$ cat config.mk
export PLATFORM = asap7
export DESIGN_NAME = hilo_unit
export DESIGN_NICKNAME = d
export VERILOG_FILES = /design/src/rtl/hilo_unit.sv
export SDC_FILE = /design/constraint.sdc
export NUM_CORES = 1
export LEC_CHECK = 0
export CORE_ASPECT_RATIO = 0.9
export CORE_MARGIN = 2
export CORE_UTILIZATION = 64
export CORNER = TC
export CTS_CLUSTER_DIAMETER = 30
export DETAILED_ROUTE_END_ITERATION = 8
export DONT_BUFFER_PORTS = 1
export PLACE_DENSITY = 0.87
export SLEW_MARGIN = 5
export SYNTH_ARGS = -nofsm -noshare
export SYNTH_HDL_FRONTEND = slang
export SYNTH_SLANG_ARGS = --single-unit
$ cat constraint.sdc
# times in ps, capacitances in fF
create_clock -name clk -period 320 [get_ports clk]
set_input_delay 48 -clock clk [delete_from_list [all_inputs] [get_ports clk]]
set_output_delay 48 -clock clk [all_outputs]
set_load 1 [all_outputs]
$ cat src/rtl/hilo_unit.sv
// HI/LO register file behind the iterative multiplier: tracks an issued multiply,
// captures the product, serves bypassed MFHI/MFLO reads and raises the decode interlock.
module hilo_unit #(
  parameter int WIDTH   = 32,
  parameter int MAX_LAT = 70
) (
  input  logic               clk,
  input  logic               reset,
  input  logic               multE,
  input  logic               flushE,
  input  logic               mult_stall,
  input  logic [2*WIDTH-1:0] s,
  input  logic               mthiW,
  input  logic               mtloW,
  input  logic [WIDTH-1:0]   wdataW,
  input  logic               mfhiD,
  input  logic               mfloD,
  output logic [WIDTH-1:0]   hiD,
  output logic [WIDTH-1:0]   loD,
  output logic               hilo_stall,
  output logic               busy,
  output logic               wd_err
);

  localparam int CW = $clog2(MAX_LAT + 1);

  typedef enum logic [1:0] {
    IDLE,
    ISSUED,
    BUSY
  } state_t;

  state_t           state, state_nx;
  logic [WIDTH-1:0] hi_r, lo_r;
  logic             ovh, ovl;
  logic             iss_low;
  logic [CW-1:0]    cnt;
  logic             cap, wd_fire, start;
  logic             pend_hi, pend_lo;

  always_ff @(posedge clk or posedge reset) begin
    if (reset) state <= IDLE;
    else       state <= state_nx;
  end

  always_comb begin
    state_nx = state;
    cap      = 1'b0;
    wd_fire  = 1'b0;
    start    = 1'b0;
    case (state)
      IDLE: begin
        if (multE && !flushE) begin
          state_nx = ISSUED;
          start    = 1'b1;
        end
      end
      ISSUED: begin
        // A multiplier that never raises its busy flag is taken as done
        // after two consecutive low cycles.
        if (flushE)          state_nx = IDLE;
        else if (mult_stall) state_nx = BUSY;
        else if (iss_low) begin
          cap      = 1'b1;
          state_nx = IDLE;
        end
      end
      BUSY: begin
        if (flushE) state_nx = IDLE;
        else if (!mult_stall) begin
          cap      = 1'b1;
          state_nx = IDLE;
        end else if (cnt == CW'(MAX_LAT - 1)) begin
          wd_fire  = 1'b1;
          state_nx = IDLE;
        end
      end
      default: state_nx = IDLE;
    endcase
  end

  always_ff @(posedge clk or posedge reset) begin
    if (reset) begin
      hi_r    <= '0;
      lo_r    <= '0;
      ovh     <= 1'b0;
      ovl     <= 1'b0;
      iss_low <= 1'b0;
      cnt     <= '0;
      wd_err  <= 1'b0;
    end else begin
      if (mthiW)             hi_r <= wdataW;
      else if (cap && !ovh)  hi_r <= s[2*WIDTH-1:WIDTH];
      if (mtloW)             lo_r <= wdataW;
      else if (cap && !ovl)  lo_r <= s[WIDTH-1:0];

      // Younger W-stage writes during an outstanding multiply shadow its product.
      if (start)                         ovh <= 1'b0;
      else if (mthiW && state != IDLE)   ovh <= 1'b1;
      if (start)                         ovl <= 1'b0;
      else if (mtloW && state != IDLE)   ovl <= 1'b1;

      if (start)                              iss_low <= 1'b0;
      else if (state == ISSUED && !mult_stall) iss_low <= 1'b1;

      if (start)              cnt <= '0;
      else if (state == BUSY) cnt <= cnt + 1'b1;

      if (wd_fire) wd_err <= 1'b1;
    end
  end

  always_comb begin
    hiD = hi_r;
    loD = lo_r;
    if (mthiW)            hiD = wdataW;
    else if (cap && !ovh) hiD = s[2*WIDTH-1:WIDTH];
    if (mtloW)            loD = wdataW;
    else if (cap && !ovl) loD = s[WIDTH-1:0];

    pend_hi    = (state != IDLE) && !ovh && !cap;
    pend_lo    = (state != IDLE) && !ovl && !cap;
    hilo_stall = (mfhiD && pend_hi) || (mfloD && pend_lo) || ((mfhiD || mfloD) && start);
  end

  assign busy = (state != IDLE);

endmodule

==> results of run 1 <==
## worst min-delay path, delay by kind of cell
kind	cells	cell delay (ps)
and+or+nand+nor	2	24
buffers and inverters	1	16
## cell families after synthesis
group / after synthesis
and+or+nand+nor: 224
AOI/OAI and AO/OA: 146
buffers and inverters: 93
DFF: 77
other: 1
## timing repair
item | in CTS | in global routing
pin swaps | 2 | 2
gates cloned | 5 | 1
resized for setup | 30 | 3
setup endpoints to repair | 65 | 65
setup buffers | 5 | 2
hold endpoints to repair | 9 | 0
hold buffers | 8 | 0
## through the flow
| step | instance area (µm²) | hold slack (ps) | utilization, % | instances |
|---|---|---|---|---|
| after floorplan | 82.70 | 43.69 | - | 617 |
| after global placement | 83.22 | 44.26 | 69.54 | 665 |
| after detailed placement | 83.22 | 44.62 | 69.54 | 665 |
| after CTS | 87.55 | 6.146 | 73.16 | 699 |
| after global routing | 87.90 | 5.003 | 73.45 | 702 |
| final | 87.90 | 7.341 | 73.45 | 702 |
## sequential cells by signal (all words and copies together), names as in the netlist
signal / cells
hi_r: 32
lo_r: 32
cnt: 7
state: 2
iss_low: 1
ovh: 1
ovl: 1
wd_err: 1
## power groups by stage
| stage | clock network (µW) | registers (µW) | logic [µW] |
|---|---|---|---|
| 3_5_place_dp | 0 | 285 | 149 |
| 2_1_floorplan | 0 | 284 | 142 |
| 4_1_cts | 199 | 278 | 163 |
| 3_3_place_gp | 0 | 285 | 147 |
| 6_report | 198 | 279 | 164 |
| 5_1_grt | 207 | 280 | 172 |
## area by class of cell
| class | instances | area share [%] |
|---|---|---|
| tie cells | 77 | 3.831 |
| clock buffers | 14 | 1.907 |
| multi-input cells | 370 | 50.44 |
| well taps | 76 | 2.521 |
| inverters | 45 | 2.306 |
| clock inverters | 2 | 0.1659 |
| repair buffers | 41 | 5.623 |
| flip-flops and latches | 77 | 33.21 |
## metal layers
layer / GRT usage (%) / routed length, µm / part of all wire (%) / up-vias
M2: 19.72 / 596 / 30 / 2979
M4: 7.112 / 337 / 17 / 108
M6: 0 / 0 / 0 / 0
M7: 0 / 0 / 0 / -
M1: - / - / - / 1919
M5: 4.236 / 142 / 7.2 / 0
M3: 19.65 / 886 / 45 / 496
## placed cells by master, fill, tap and decap left out
master and n:
AO32x1 2, NAND3x1 1, OAI21x1 5, AOI211x1 1, BUFx6f 12, BUFx12f 3, BUFx2 11, AO22x1 1
BUFx4 9, OR3x2 1, DFFASRHQNx1 77, OR5x1 1, TIEHIx1 77, INVx1 41, OR3x1 4, NAND2x1 137
AOI21x1 5, INVx2 4, BUFx10 5, AO21x1 3, AND4x1 1, BUFx4f 1, OA211x2 64, NOR2x1 2
INVx3 2, AND3x1 6, AND2x2 1, OAI22x1 1, OR4x1 3, NAND2x2 1, OR2x2 66, BUFx3 14
AO211x2 64
## worst min path at each step
stage,end,cells past startpoint
floorplan,iss_low,1
global placement,iss_low,1
detailed placement,iss_low,1
CTS,wd_err,3
global route,wd_err,3
finish,wd_err,3
==> metrics.txt, run 1 <==
die area=229.2 µm²; status=complete, but fails checks; complex-gate fraction of the synthesized area=30.88%; period utilization=111.7%; worst slew pin tran=158.5 ps; unrepaired setup endpoints after global routing=true; register area=29.19 µm²; largest family of logic cells by synthesized area=compound AO/OA/AOI/OAI gates; Multi-input gate area=44.34 µm²; crit-path max FO=35; antenna cells=0; CP delay by family, top=compound AO/OA/AOI/OAI gates; Power Total=640.6 µW; Static Leak=0.06092 µW; Clk pwr share=30.9%; starting density of the core=66.33%; worst-path cell chain=INVx2 -> NAND2x1 -> BUFx10 -> AO211x2 -> OA211x2; post-DP HPWL=1.388 mm; DRC viols=0; pin count of the biggest net entering global routing=78; Synth Area per Inst=0.1467 µm²; Site Rows=38; worst endpoint required time=272 ps; VDD IR-drop max=3013 µV; yosys warns=1; NetSw=208.2 µW; worst-case clock buffer depth=2; WP buf/inv=2; width of the die=15.74 µm; Clock Latency Late Sink=65 ps; Max Clock Skew=3.371 ps; final WL=1.963 mm; die height=14.56 µm; Arr. time, crit path=309 ps; initial drt markers=169; CTS root buffer=BUFx4; CTS Sinks=77; Synth top cells by count=NAND2x1 (138), DFFASRHQNx1 (77), OR2x2 (66); Reg2Reg Setup Slack=58 ps; final setup fails=65; GRT Util Overall=10.25%; Final ANT Viol Nets=0; nets@finish=726; Post-synth ARST share=100.0%; Yosys top cell area share=36.77%; ratio of cells with drive above 1 in the final layout=41.21%; CP endpoint kind=output pin; Final WS setup=-37.47 ps; Port Buffers=0; Crit. path cell count=5; R2R Path End=lo_r[26]; Worst Hold Class=input port to flip-flop; power per cell area=7287 nW/µm²; Fill cells=537; R2R cell count=5; sw frac=32.51%; number of top-level design ports=172; global-route wire length before repair=2.938 mm; Crit Reg-Reg Startpoint=state[1]; Worst path slowest cell=DFFASRHQNx1; Mapped Area=79.37 µm²; crit path from=state[1]; routed vias=5502; cell count after synthesis=541; Final Max Slew Viols=0; xor/xnor share of the synthesized area=0%; fin crit period=357.5 ps; Sequential Power Share=43.5%; largest cells by area after synthesis=DFFASRHQNx1 (37%), AO211x2 (19%), NAND2x1 (15%); Avg WL per Cell=2.796 µm; #FFs+latches synth=77; Yosys cell types=27; post-synthesis adder-cell area fraction=0%; setup TNS=-1963 ps; Area Overhead vs Synth=10.75%; max cap viols=0; clk slew on worst S/H paths=24 ps; fmax=2797 MHz; failing checks=negative setup slack; Fin. Hold Viols=0; DP Worst Slack=33.54 ps; worst rel slew slack=50.48%; Worst Setup EP=hiD[17]; Inserted Clock Buffers=9; P_int=432.3 µW; most frequent cell after synthesis=NAND2x1; total gr overflow=0; critical hold path startpoint=flushE; H-tree lvl count=3; Initial DRT Pass Iterations=4; Seq/Total Area, Yosys=36.77%; vias per inst=7.838; CTS tree=done; gpl congestion=0.5826; Simple-Gate Fraction of Synth Area=24.89%; startpoint types=flip-flop; core footprint=119.7 µm²; vias in the first global route=5160; area leader, netlist=DFFASRHQNx1; crit path kind=flip-flop to output pin; top_reg_cell synth=DFFASRHQNx1; Gate power share=25.6%; worst stage delay on the critical path=65 ps
No activity file was read; power rests on OpenSTA's default activity.
==> inputs of run 2 (changes only) <==
Settings changed: CORE_UTILIZATION 64 to 44, PLACE_DENSITY 0.87 to 0.66.
==> metrics.txt, run 2 (synthesis results as in run 1) <==
status=complete, but fails checks; failing checks=negative setup slack; CP endpoint kind=output pin; core footprint=175.0 µm²; Port Buffers=0; worst stage delay on the critical path=66 ps; Initial DRT Pass Iterations=4; width of the die=18.16 µm; pin count of the biggest net entering global routing=78; initial drt markers=172; worst-path cell chain=INVx2 -> OR3x1 -> BUFx5 -> AO211x2 -> OA211x2; vias per inst=7.673; final WL=2.069 mm; global-route wire length before repair=3.027 mm; GRT Util Overall=8.008%; Clock Latency Late Sink=64 ps; routed vias=5448; gpl congestion=0.5793; Inserted Clock Buffers=9; unrepaired setup endpoints after global routing=true; nets@finish=719; DP Worst Slack=31.37 ps; H-tree lvl count=3; CTS tree=done; power per cell area=7072 nW/µm²; clk slew on worst S/H paths=25 ps; Core Util, Final=50.12%; Static Leak=0.06019 µW; Worst Hold Class=input port to async pin; Arr. time, crit path=302 ps; crit path kind=flip-flop to output pin; Fin. Hold Viols=0; Avg WL per Cell=2.914 µm; startpoint types=flip-flop; Worst path slowest cell=DFFASRHQNx1; vias in the first global route=5021; Max Clock Skew=3.515 ps; worst endpoint required time=272 ps; worst rel slew slack=41.26%; antenna cells=0; Final Max Slew Viols=0; final setup fails=65; most frequent cells in the layout=NAND2x1 (137), DFFASRHQNx1 (77), TIEHIx1 (77), OR2x2 (66); most common cell after layout, fill and taps aside=NAND2x1; crit-path max FO=25; Power Total=620.5 µW; total gr overflow=0; VDD IR-drop max=2374 µV; starting density of the core=45.34%; post-DP HPWL=1.478 mm; CTS root buffer=BUFx4; ratio of cells with drive above 1 in the final layout=40.29%; Top Registers=hi_r: 32 flops, lo_r: 32 flops, cnt: 7 flops; DRC viols=0; Placed Area=84.04 µm²; die height=16.74 µm; fin crit period=349.6 ps; Final WS setup=-29.64 ps; Site Rows=46; max cap viols=0; Area Overhead vs Synth=10.54%; Fill cells=856; worst slew pin tran=188.0 ps; CTS Sinks=77; design area=87.74 µm²; fmax=2860 MHz; number of top-level design ports=172; period utilization=109.3%; worst-case clock buffer depth=2; setup TNS=-1607 ps; Final ANT Viol Nets=0; die area=304.0 µm²
-- run 2: timing repair --
item	4_1_cts	5_1_grt
pin swaps	1	3
resized for setup	28	1
gates cloned	2	0
hold buffers	8	0
setup endpoints to repair	65	65
endpoints found under the hold margin	12	0
setup buffers	1	1
-- run 2: path summary, 6_finish.rpt --
kind | from | to | slack, ps | depth (start not counted)
max in group asynchronous | reset | lo_r[26] | 248 | 3
min reg2reg | wd_err | wd_err | 56 | 1
min | reset | lo_r[4] | 4 | 3
min in group clk | flushE | wd_err | 9 | 3
max | state[1] | loD[19] | -30 | 5
max reg2reg | cnt[2] | cnt[6] | 63 | 4
-- run 2: power breakdown --
group	internal, µW	switching [µW]	total, µW
logic	68.0	92.1	160
registers	264	14.4	278
clock network	81.1	101	182
total	413	208	621
-- run 2: metrics by stage --
step                hold slack, ps  instances
global placement             44.54        683
finish                       4.134        710
detailed placement           44.93        683
global route                 4.728        710
CTS                          5.807        709
floorplan                    43.69        617
-- run 2: cell type report --
| type | count | area [µm²] | area share [%] |
|---|---|---|---|
| clock buffer | 12 | 1.371 | 1.562 |
| clock inverter | 3 | 0.2333 | 0.2659 |
| inverter | 45 | 2.027 | 2.310 |
| multi-input combinational | 370 | 44.32 | 50.52 |
| sequential | 77 | 29.19 | 33.27 |
| tap | 92 | 2.683 | 3.057 |
| tie | 77 | 3.368 | 3.838 |
| timing repair buffer | 34 | 4.549 | 5.184 |
-- run 2: critical path: cells and delay by family, from the launching register on --
family / cells / cell delay [ps]
compound gates: 2 / 71
buf+inv: 2 / 52
flops: 1 / 66
simple gates: 1 / 34
-- run 2: layer usage --
layer / vias up / GRT usage, % / routed length, µm
M7: - / 0 / 0
M6: 2 / 0 / 0
M5: 2 / 3.958 / 161
M4: 114 / 4.941 / 306
M3: 449 / 14.75 / 926
M2: 2977 / 15.97 / 675
M1: 1904 / - / -
==> inputs of run 3 (changes only) <==
Settings changed: CTS_BUF_LIST set to BUFx8_ASAP7_75t_R.
Clock period 320 ps to 368 ps, I/O delays scaled along.
==> metrics.txt, run 3 (synthesis results as in run 1) <==
status=complete, but fails checks; failing checks=negative setup slack; Port Buffers=0; Core Util, Final=49.40%; initial drt markers=151; M4 Usage GRT=5.161%; period utilization=100.4%; most common cell after layout, fill and taps aside=NAND2x1; vias in the first global route=4990; Worst Hold Class=input port to flip-flop; crit path from=state[1]; unrepaired setup endpoints after global routing=false; gpl congestion=0.5763; Arr. time, crit path=314 ps; design area=86.47 µm²; CTS tree=done; pin count of the biggest net entering global routing=67; global-route wire length before repair=3.013 mm; Fill cells=838; CP endpoint kind=output pin; WHS Path Cells=2; Area Overhead vs Synth=8.945%; sw frac=31.64%; vias per inst=7.606; Site Rows=46; DRC viols=0; Sequential Power Share=42.9%; number of top-level design ports=172; H-tree lvl count=3; nets@finish=709; Static Leak=0.05646 µW; routed vias=5324; die height=16.74 µm; Placed Area=83.57 µm²; Initial DRT Pass Iterations=4; M3 usage=14.12%; crit path kind=flip-flop to output pin; ratio of cells with drive above 1 in the final layout=39.47%; antenna cells=0; gr busiest metal=M2; Clk pwr share=34.1%; worst rel slew slack=70.58%; Gate power share=23.0%; Avg WL per Cell=2.914 µm; R2R Path End=lo_r[27]; Inserted Clock Buffers=9; fmax=2708 MHz; fin crit period=369.3 ps; NetSw=180.3 µW; Top Registers=hi_r: 32 flops, lo_r: 32 flops, cnt: 7 flops; Fin. Hold Viols=0; R2R cell count=5; final hold slack=7.446 ps; P_int=389.5 µW; VDD IR-drop max=2236 µV; most frequent cells in the layout=NAND2x1 (137), DFFASRHQNx1 (77), TIEHIx1 (77), OR2x2 (66); Final Max Slew Viols=0; die area=304.0 µm²; Worst Setup EP=loD[27]; Final ANT Viol Nets=0; clk slew on worst S/H paths=16 ps; startpoint types=flip-flop; crit-path max FO=34; final WL=2.040 mm; CTS root buffer=BUFx8; worst slew pin tran=94.15 ps; worst-case clock buffer depth=2; M2 usage=15.85%; power per cell area=6589 nW/µm²; total gr overflow=0; Clock Latency Late Sink=54 ps; CTS Sinks=77; worst endpoint required time=313 ps; max cap viols=0; final setup fails=6; starting density of the core=45.34%; GRT Util Overall=7.948%; Reg2Reg Setup Slack=101 ps; width of the die=18.16 µm; Final WS setup=-1.306 ps; Max Clock Skew=2.859 ps; Crit Reg-Reg Startpoint=state[1]; core footprint=175.0 µm²; post-DP HPWL=1.481 mm
[run 3: cell count changes in the layout (fill, tap and decap cells not counted), moves of 4 or more]
cell,previous run,this run
BUFx8,1,12
BUFx3,8,13
BUFx12f,5,0
BUFx2,9,3
BUFx6f,9,5
BUFx4,9,0
[run 3: worst min path at each step]
stage,start,to,slack (ps)
after floorplan,mult_stall,iss_low,51
after global placement,mult_stall,iss_low,52
after detailed placement,mult_stall,iss_low,52
after CTS,mult_stall,state[1],5
after global routing,flushE,wd_err,5
final,mult_stall,state[1],7
[run 3: power groups by stage]
stage	registers [µW]	logic [µW]	clock network [µW]
6_report	244	131	195
5_1_grt	245	139	207
4_1_cts	245	131	198
3_5_place_dp	249	129	0
3_3_place_gp	249	128	0
2_1_floorplan	247	123	0
[run 3: stage by stage]
step | instances | TNS (ps) | setup slack, ps | total power, µW
final | 700 | -4.903 | -1.306 | 569.8
after CTS | 699 | 0 | 3.828 | 573.8
after global routing | 700 | 0 | 1.651 | 591.2
after detailed placement | 679 | 0 | 56.37 | 377.9
after floorplan | 617 | 0 | 65.13 | 370.4
after global placement | 679 | 0 | 60.74 | 376.6
[run 3: final cells by class]
class | instances | area (µm²) | share of cell area [%]
multi-input combinational | 370 | 44.34 | 51.27
sequential | 77 | 29.19 | 33.75
tie | 77 | 3.368 | 3.895
tap | 92 | 2.683 | 3.102
timing repair buffer | 24 | 2.668 | 3.085
inverter | 45 | 2.027 | 2.344
clock buffer | 11 | 1.925 | 2.226
clock inverter | 4 | 0.2770 | 0.3204
[run 3: critical path, cell delays in order, from the launching register on]
cell         delay [ps]
DFFASRHQNx1          64
INVx2                17
OR3x2                48
BUFx10               35
AO211x2              34
OA211x2              39
[run 3: what timing repair did]
| action | in CTS | in global routing |
|---|---|---|
| setup endpoints to repair | 34 | 45 |
| pin swaps | 0 | 7 |
| setup buffers | 2 | 1 |
| resized for setup | 1 | 4 |
| endpoints found under the hold margin | 16 | 0 |
| hold buffers | 3 | 0 |
[run 3: routing by layer]
metal	share of wire [%]	vias to the layer above	wire length [µm]
M3	44	397	888
M6	0	0	0
M2	33	2913	682
M4	14	130	289
M5	8.8	0	179
M7	0	-	0
M1	-	1884	-
